## src/rtl/matmul_pkg.sv

```systemverilog
// Shared types and helpers for the matrix-multiply unit.
// Define MATMUL_SAT_EN to make element reduction clamp instead of wrap.
package matmul_pkg;

    typedef enum logic [1:0] {
        ST_IDLE  = 2'd0,
        ST_CALC  = 2'd1,
        ST_STORE = 2'd2
    } state_t;

    localparam int MAX_DW    = 16;
    localparam int MAX_ACC_W = 40;

`ifdef MATMUL_SAT_EN
    localparam bit SAT_EN = 1'b1;
`else
    localparam bit SAT_EN = 1'b0;
`endif

    typedef struct packed {
        logic              clip;
        logic [MAX_DW-1:0] val;
    } red_t;

    // Accumulator width that can hold N full-scale products without overflow.
    function automatic int acc_w_f(input int data_w, input int n);
        return 2 * data_w + $clog2(n);
    endfunction

    // Reduce a sign/zero-extended accumulator to data_w bits (clamp or wrap).
    function automatic red_t reduce_f(input logic signed [MAX_ACC_W-1:0] acc,
                                      input int data_w,
                                      input logic is_signed);
        logic signed [MAX_ACC_W-1:0] hi;
        logic signed [MAX_ACC_W-1:0] lo;
        logic [MAX_DW-1:0]           mask;
        red_t                        r;
        mask = MAX_DW'((32'd1 << data_w) - 32'd1);
        if (is_signed) begin
            hi = (40'sd1 <<< (data_w - 1)) - 40'sd1;
            lo = -(40'sd1 <<< (data_w - 1));
        end else begin
            hi = (40'sd1 <<< data_w) - 40'sd1;
            lo = '0;
        end
        r.clip = 1'b0;
        r.val  = acc[MAX_DW-1:0] & mask;
        if (SAT_EN) begin
            if (acc > hi) begin
                r.clip = 1'b1;
                r.val  = hi[MAX_DW-1:0] & mask;
            end else if (acc < lo) begin
                r.clip = 1'b1;
                r.val  = lo[MAX_DW-1:0] & mask;
            end
        end
        return r;
    endfunction

endpackage

```

## src/rtl/matmul_param_unit_mac.sv

```systemverilog
// Multiply-accumulate datapath: one product per enabled cycle, reduced output
// and accumulator clear on the last term of a dot product.
module matmul_mac
    import matmul_pkg::*;
#(
    parameter int DATA_W = 4,
    parameter int N      = 4
) (
    input  logic              clk,
    input  logic              rst,
    input  logic              en,
    input  logic              last,
    input  logic              signed_mode,
    input  logic [DATA_W-1:0] a_i,
    input  logic [DATA_W-1:0] b_i,
    output logic [DATA_W-1:0] elem_o,
    output logic              clip_o
);

    localparam int ACC_W = acc_w_f(DATA_W, N);

    logic [ACC_W-1:0]            acc_q, acc_d;
    logic [ACC_W-1:0]            a_ext, b_ext, prod, sum;
    logic signed [MAX_ACC_W-1:0] sum_ext;
    red_t                        red;

    always_comb begin
        // Low ACC_W bits of the product are correct for both signed and unsigned operands.
        a_ext   = {{(ACC_W-DATA_W){signed_mode & a_i[DATA_W-1]}}, a_i};
        b_ext   = {{(ACC_W-DATA_W){signed_mode & b_i[DATA_W-1]}}, b_i};
        prod    = a_ext * b_ext;
        sum     = acc_q + prod;
        sum_ext = {{(MAX_ACC_W-ACC_W){signed_mode & sum[ACC_W-1]}}, sum};
        red     = reduce_f(sum_ext, DATA_W, signed_mode);
        acc_d   = acc_q;
        if (en) begin
            acc_d = last ? '0 : sum;
        end
    end

    always_ff @(posedge clk) begin
        if (rst) begin
            acc_q <= '0;
        end else begin
            acc_q <= acc_d;
        end
    end

    assign elem_o = red.val[DATA_W-1:0];
    assign clip_o = red.clip;

endmodule

```

## src/rtl/matmul_param_unit.sv

```systemverilog
// Sequential N x N matrix multiplier, one MAC per cycle; result registered on STORE.
// Define MATMUL_SAT_EN to clamp elements and report clipping on sat_flag.
//
// state    | meaning
// ST_IDLE  | waiting for start; operands captured on the start edge
// ST_CALC  | N^3 MAC cycles over i (row), j (column), k (inner)
// ST_STORE | copy elements to result, pulse done
module matmul_param_unit
    import matmul_pkg::*;
#(
    parameter int DATA_W = 4,
    parameter int N      = 4
) (
    input  logic                       clk,
    input  logic                       rst,
    input  logic                       start,
    input  logic                       signed_mode,
    input  logic [N*N*DATA_W-1:0]      mat_a,
    input  logic [N*N*DATA_W-1:0]      mat_b,
    output logic [N*N*DATA_W-1:0]      result,
    output logic                       busy,
    output logic                       done,
    output logic                       sat_flag
);

    localparam int CW = $clog2(N);
    localparam int IW = $clog2(N*N);

    state_t state_q, state_d;

    logic [N*N-1:0][DATA_W-1:0] a_q, b_q, elem_q, result_q;
    logic                       sm_q;
    logic [CW-1:0]              i_q, j_q, k_q;
    logic                       clip_acc_q, sat_q, done_q;

    logic          capture, calc, store;
    logic          i_last, j_last, k_last;
    logic [IW-1:0] a_idx, b_idx, w_idx;
    logic [DATA_W-1:0] mac_elem;
    logic          mac_clip;

    assign i_last = (i_q == CW'(N-1));
    assign j_last = (j_q == CW'(N-1));
    assign k_last = (k_q == CW'(N-1));

    always_comb begin
        state_d = state_q;
        capture = 1'b0;
        calc    = 1'b0;
        store   = 1'b0;
        case (state_q)
            ST_IDLE: begin
                if (start) begin
                    capture = 1'b1;
                    state_d = ST_CALC;
                end
            end
            ST_CALC: begin
                calc = 1'b1;
                if (i_last && j_last && k_last) begin
                    state_d = ST_STORE;
                end
            end
            ST_STORE: begin
                store   = 1'b1;
                state_d = ST_IDLE;
            end
            default: state_d = ST_IDLE;
        endcase
    end

    always_ff @(posedge clk) begin
        if (rst) begin
            state_q <= ST_IDLE;
        end else begin
            state_q <= state_d;
        end
    end

    always_comb begin
        a_idx = IW'(int'(i_q) * N + int'(k_q));
        b_idx = IW'(int'(k_q) * N + int'(j_q));
        w_idx = IW'(int'(i_q) * N + int'(j_q));
    end

    matmul_mac #(
        .DATA_W(DATA_W),
        .N     (N)
    ) u_mac (
        .clk        (clk),
        .rst        (rst),
        .en         (calc),
        .last       (k_last),
        .signed_mode(sm_q),
        .a_i        (a_q[a_idx]),
        .b_i        (b_q[b_idx]),
        .elem_o     (mac_elem),
        .clip_o     (mac_clip)
    );

    always_ff @(posedge clk) begin
        if (rst) begin
            a_q        <= '0;
            b_q        <= '0;
            sm_q       <= 1'b0;
            i_q        <= '0;
            j_q        <= '0;
            k_q        <= '0;
            elem_q     <= '0;
            clip_acc_q <= 1'b0;
            result_q   <= '0;
            sat_q      <= 1'b0;
            done_q     <= 1'b0;
        end else begin
            done_q <= store;
            if (capture) begin
                a_q        <= mat_a;
                b_q        <= mat_b;
                sm_q       <= signed_mode;
                clip_acc_q <= 1'b0;
            end
            if (calc) begin
                k_q <= k_last ? '0 : k_q + 1'b1;
                if (k_last) begin
                    j_q <= j_last ? '0 : j_q + 1'b1;
                    if (j_last) begin
                        i_q <= i_last ? '0 : i_q + 1'b1;
                    end
                    elem_q[w_idx] <= mac_elem;
                    clip_acc_q    <= clip_acc_q | mac_clip;
                end
            end
            if (store) begin
                result_q <= elem_q;
                sat_q    <= clip_acc_q;
            end
        end
    end

    assign result   = result_q;
    assign busy     = (state_q != ST_IDLE);
    assign done     = done_q;
    assign sat_flag = sat_q;

endmodule

```

## config.mk

```make
export PLATFORM = ihp-sg13g2
export DESIGN_NAME = matmul_param_unit
export DESIGN_NICKNAME = d
export VERILOG_FILES = /design/src/rtl/matmul_pkg.sv /design/src/rtl/matmul_param_unit_mac.sv /design/src/rtl/matmul_param_unit.sv
export SDC_FILE = /design/constraint.sdc
export NUM_CORES = 1
export LEC_CHECK = 0
export ABC_AREA = 1
export ABC_CLOCK_PERIOD_IN_PS = 4750
export BUFFER_PORTS_ARGS = -buffer_cell sg13g2_buf_4
export CAP_MARGIN = 20
export CORE_ASPECT_RATIO = 0.5
export CORE_UTILIZATION = 40
export DETAILED_ROUTE_END_ITERATION = 10
export PLACE_DENSITY = 0.58
export SLEW_MARGIN = 20
export SYNTH_ARGS = -nofsm -noshare
export SYNTH_HDL_FRONTEND = slang
export SYNTH_SLANG_ARGS = --single-unit
```

## constraint.sdc

```tcl
create_clock -name clk -period 4.75 [get_ports clk]
set_input_delay 0 -clock clk [delete_from_list [all_inputs] [get_ports clk]]
set_output_delay 0 -clock clk [all_outputs]
set_load 0.005 [all_outputs]
```

==> metrics, run 1 <==
Least-Margin Pin Slew roughly 0.42 ns; CTS Hold Bufs 128; Clock Latency Late Sink roughly 0.27 ns; first-pass GRT wire length approximately 77000 µm; RSZ-0062 raised after global routing no; critical path class reg2reg; power density cells 179 nW/µm²; CP Data Required Time 4.89 ns; synth unique cells 29; number of H-tree levels 3; Main synth FF type dfrbpq_1; Clock Path Buffers 3; Nets 2304; DIE WIDTH 378 µm; tap cells 0; Tmin final around 3.0 ns; post-synthesis xor/xnor area fraction 0.308%; Worst R2R End elem_q[7]; synthesized cell area 23500 µm²; #FFs+latches synth 269; final hold vios 0; Metal2 Wirelength 27700 µm; layout cell share with drive strength beyond 1 14.9%; final cell count without fillers approximately 2200; Startpoint Class flip-flop; WP data arrival 3.18 ns; post-synthesis mux area share 0%; total wire length 49500 µm; Core ar. 58300 µm²; max layer used Metal5; initial antenna violation count 0; IO Count 199; Final Max Tran Viols 0; worst setup margin 1.70 ns; r2r setup slk 1.70 ns; HP Start mat_b[45]; reg2reg start k_q[1]; fin crit share 64.1%; endpoints failing setup 0; pin count of the biggest net entering global routing 9; Placement Setup Slack between 1.5 and 2 ns; Hold Crit Class in2reg; vias in the first global route 11700; Antenna diodes 0; Leakage Power approximately 1800 nW; aggregate negative setup slack 0 ns; sequential-to-total area share from yosys stat 56.0%; Inst Count DP 1999; simple-gate share of the synthesized area 11.3%; post-layout util 56.0%; cts repair resizes 0; Iteration-0 DRC Markers 392; Die H 207 µm; Yosys warning count 1; Syn Area/Cell 15.7 µm²; Final Skew 0.00724 ns; hold path endpoint b_q[45]; reg2reg path depth 25; number of CTS-inserted buffers between 40 and 50; area added between synthesis and finish 38.6%; Metal4 wire len 545 µm; Vias approximately 11000; Post-DRT Antenna Nets 0; Final HPWL DP 37500 µm; cell depth of the worst hold path 3; Critical Path Fanout Max 8; GP Congestion 0.491; drt wl/cell 22.7 µm; GRT Total Usage 8.31%; Slew headroom 83.2%; Reg clk slew, reported paths 0.03 ns; Residual DRC 0; worst vdd ir 4.69 mV; CTS root buffer buf_16; Metal3 WL between 20000 and 25000 µm; grt ovf 0; initial core utilization 40.4%; full die area between 70000 and 80000 µm²; postcts setup bufs 0; DR pass1 iterations 4; number of max-cap violations 0; Synth Instances 1499; max-fanout violation count 0; main combinational cell family by area after synthesis compound AO/OA/AOI/OAI gates; TritonCTS clock tree built; Via-to-Cell Ratio 5.10; Fmax achieved approximately 330 MHz; number of port buffers between 150 and 200; site row count 45; complex-gate fraction of the synthesized area 22.8%; Worst setup EP type flip-flop; Sink Count 269; status finished, final reports clean
[cell usage in the layout (no fill, tap or decap)]
cell,count
buf_8,1
tiehi,269
inv_1,216
nand2_2,33
xnor2_1,5
dlygate4sd3_1,128
buf_16,49
nand2_1,120
inv_8,1
nor2_2,19
nor2b_1,3
inv_2,4
a22oi_1,12
and2_1,2
nand3_1,27
nand4_1,1
nor3_1,5
or2_1,1
nand2b_1,8
tielo,1
a21oi_1,262
inv_4,1
nor2_1,110
buf_1,131
a21oi_2,20
buf_4,196
inv_16,1
o21ai_1,282
dfrbpq_1,269
[worst max-delay path by stage]
stage            from    endpoint  slack [ns]  cells after the start
6_report       k_q[1]   elem_q[7]        1.70                     25
5_1_grt        k_q[1]  elem_q[27]        1.31                     24
4_1_cts        k_q[1]   elem_q[7]        1.68                     25
3_5_place_dp   k_q[1]   elem_q[7]        1.69                     25
3_3_place_gp   k_q[1]   elem_q[7]        1.70                     25
2_1_floorplan  k_q[1]  elem_q[10]        3.04                     20
[kinds of logic (layout without fill, tap and decap cells)]
group / count (synthesis) / in the layout
buf+inv: 318 / 728
compound gates: 576 / 576
xor+xnor: 5 / 5
simple gates: 329 / 329
flops: 269 / 269
other cells: 2 / 270
[through the flow]
| step | cell area (µm²) | total power, mW | hold slack (ns) |
|---|---|---|---|
| after global routing | 32600 | 6.02 | 0.0271 |
| after floorplan | 25500 | 3.44 | 0.141 |
| after CTS | 32600 | 5.88 | 0.00385 |
| after global placement | 28300 | 3.57 | 0.162 |
| after detailed placement | 28300 | 3.58 | 0.163 |
| final | 32600 | 5.85 | 0.0140 |
[power breakdown]
group	switching, mW	internal [mW]
Sequential	0.0258	3.17
Clock	0.712	1.51
Combinational	0.233	0.185
[synthesized netlist by cell type (12+ instances only)]
cell type    n  area share, %
a21oi_1    262             10
a21oi_2     20            1.2
a22oi_1     12           0.55
buf_1       75            2.3
buf_8       14            1.4
dfrbpq_1   269             56
inv_1      216            5.0
nand2_1    120            3.7
nand2_2     33            1.5
nand3_1     27            1.0
nor2_1     110            3.4
nor2_2      19           0.88
o21ai_1    282             11
[sequential cells by signal, indices dropped and copies added (netlist names)]
register     cells
state_q          2
b_q             64
u_mac.acc_q      4
j_q              2
a_q             64
result          64
done             1
k_q              2
elem_q          64
i_q              2
[layout make-up]
| cell class | count | area, µm² |
|---|---|---|
| Clock buffer | 50 | 2250 |
| Fill cell | 3209 | 25700 |
| Inverter | 223 | 1270 |
| Multi-Input combinational cell | 910 | 8090 |
| Sequential cell | 269 | 13200 |
| Tie cell | 270 | 1960 |
| Timing Repair Buffer | 455 | 5890 |
[worst max-delay path, cell delays in order, from the launching register on]
cell and delay [ns]:
dfrbpq_1 0.23, buf_1 0.20, buf_1 0.26, inv_16 0.06, nor2_2 0.22, buf_1 0.24
nand2_1 0.09, nand2_1 0.06, nor2_1 0.05, nor2_1 0.08, nor2_2 0.06, inv_1 0.03
nor2_1 0.04, nor2_2 0.06, nand2b_1 0.10, nand2b_1 0.07, xnor2_1 0.11, nand2_2 0.08
inv_1 0.06, nand2_1 0.06, nand2_1 0.04, nand2_2 0.06, nand2_2 0.05, buf_1 0.21
buf_1 0.29, a21oi_2 0.10
[per-layer routing]
layer	track usage, %	vias to the layer above
Metal5	0	-
Metal1	-	6203
Metal2	20.8	4797
Metal4	0.0110	2
Metal3	13.2	101
No activity file was read; power rests on OpenSTA's default activity.
==> run 2, diff against run 1 <==
- ABC_CLOCK_PERIOD_IN_PS: 4750 -> 2600
- PLACE_DENSITY: 0.58 -> 0.61
- clock period: 4.75 -> 2.6 ns (I/O delays scaled with it)
==> metrics, run 2 (synthesized netlist as in run 1, its figures left out) <==
status finished, final reports clean; CP Data Required Time 2.74 ns (-2.15 ns); Fmax achieved 437 MHz (+33%); Die H 207 µm (unchanged); vias in the first global route 11800 (+1.2%); Slew headroom 83.1% (-0.16 points); GP Congestion 0.474 (-3.5%); Total Power 10.7 mW (+83%); CTS root buffer buf_16; Placed Area 28500 µm² (+0.65%); WP data arrival 2.43 ns (-0.75 ns); Vias 11300 (+1.6%); Reg clk slew, reported paths 0.02 ns (about the same); Core ar. 58300 µm² (unchanged); DR pass1 iterations 4 (unchanged); max-fanout violation count 0 (unchanged); Least-Margin Pin Slew 0.424 ns (+0.00411 ns); endpoints failing setup 0 (unchanged); Post-DRT Antenna Nets 0 (unchanged); Tmin final 2.29 ns (-0.758 ns); Sw Ratio 16.9% (+0.25 points); fin crit share 88.0% (+24 points); tap cells 0 (unchanged); post-route cell area 32800 µm² (+0.57%); first-pass GRT wire length 78200 µm (+1.4%); IO Count 199 (unchanged); worst vdd ir 9.59 mV (+100%); TritonCTS clock tree built; area added between synthesis and finish 39.4%; number of port buffers 196 (unchanged); drt wl/cell 23.1 µm (+1.6%); layout cell share with drive strength beyond 1 15.5% (+0.57 points); Final HPWL DP 38100 µm (+1.5%); total wire length 50600 µm (+2.3%); Clock Path Buffers 3 (unchanged); fillers 3168 (-1.3%); Antenna diodes 0 (unchanged); grt ovf 0 (unchanged); critical path class reg2reg; Critical Path Fanout Max 8 (unchanged); DIE WIDTH 378 µm (unchanged); Final Skew 0.00588 ns (-0.00136 ns); GRT Total Usage 8.47% (+0.16 points); aggregate negative setup slack 0 ns (unchanged); Residual DRC 0 (unchanged); number of H-tree levels 3 (unchanged); power density cells 327 nW/µm² (+82%); Worst setup EP type flip-flop; most common cell after layout, fill and taps aside o21ai_1; full die area 78100 µm² (unchanged); RSZ-0062 raised after global routing no; Startpoint Class flip-flop; Via-to-Cell Ratio 5.14 (+0.79%); Leakage Power 1830 nW (-0.15%); Comb pwr share 7.3% (about the same); Nets 2321 (+0.74%); Sink Count 269 (unchanged); pin count of the biggest net entering global routing 9 (unchanged); number of CTS-inserted buffers 43 (unchanged); P_int 8.92 mW (+83%); Final Max Tran Viols 0 (unchanged); Multi-input gate area 8090 µm² (unchanged); Reg power frac 54.5% (-0.2 points); Hold Crit Class in2reg; Iteration-0 DRC Markers 416 (+6.1%); final cell count without fillers 2194 (+0.78%); Inst Count DP 2016 (+0.85%); final hold vios 0 (unchanged); Clock Latency Late Sink 0.27 ns (about the same); initial core utilization 40.4% (unchanged); P_sw 1.81 mW (+86%); most frequent cells in the layout 282 x o21ai_1, 269 x tiehi, 268 x dfrbpq_1; initial antenna violation count 0 (unchanged); Reg area 13200 µm² (about the same); site row count 45 (unchanged); number of max-cap violations 0 (unchanged); clock share of power 38.1% (about the same); postcts setup bufs 0 (unchanged)
## run 2: area by class of cell
cell class / count / area share (%)
flip-flops and latches: 269 / 40.2
repair buffers: 472 / 18.5
inverters: 223 / 3.86
clock buffers: 50 / 6.84
multi-input cells: 910 / 24.7
tie cells: 270 / 5.97
## run 2: critical path, cell delays in order, from the launching register on
cell and delay (ns):
dfrbpq_1 0.32, buf_1 0.24, nand2_2 0.19, nor2_1 0.11, nor2_2 0.05, a21oi_1 0.07, nor2_1 0.06, nand2_2 0.04
nand2_2 0.08, nand2_2 0.05, nand3_1 0.13, nand3_1 0.12, nand3_1 0.15, nand2_1 0.08, xnor2_1 0.18, inv_4 0.10
buf_2 0.12, a21oi_1 0.07
## run 2: repair_timing
item,CTS,global route
endpoints found under the setup margin,0,4
resized for setup,0,1
hold buffers,128,0
hold endpoints to repair,129,0
## run 2: worst paths after layout
| check | start | endpoint | slack [ns] | cells past startpoint |
|---|---|---|---|---|
| min | mat_b[63] | b_q[63] | 0.02 | 3 |
| max | k_q[0] | elem_q[42] | 0.31 | 17 |
| max reg2reg | k_q[0] | elem_q[42] | 0.31 | 17 |
| min reg2reg | b_q[55] | b_q[55] | 0.29 | 2 |
## run 2: routing by layer
layer   vias up  track usage [%]  routed length (µm)
Metal1     6239                -                   -
Metal2     4922             22.0               29000
Metal3      115             12.8               20900
Metal4        2           0.0606                 756
Metal5        -                0                   8
## run 2: power by group through the flow
stage | registers (mW) | logic, mW | clock network, mW
3_5_place_dp | 5.90 | 0.654 | 0
6_report | 5.85 | 0.784 | 4.09
5_1_grt | 5.86 | 0.878 | 4.29
3_3_place_gp | 5.89 | 0.646 | 0
2_1_floorplan | 5.87 | 0.412 | 0
4_1_cts | 5.85 | 0.779 | 4.15
## run 2: metrics by stage
stage	util [%]	setup slack (ns)	hold slack, ns
6_report	56.3	0.311	0.0181
5_1_grt	56.3	0.0705	0.0198
4_1_cts	56.3	0.246	0.00705
3_5_place_dp	48.9	0.244	0.156
3_3_place_gp	48.9	0.352	0.159
2_1_floorplan	-	0.886	0.141
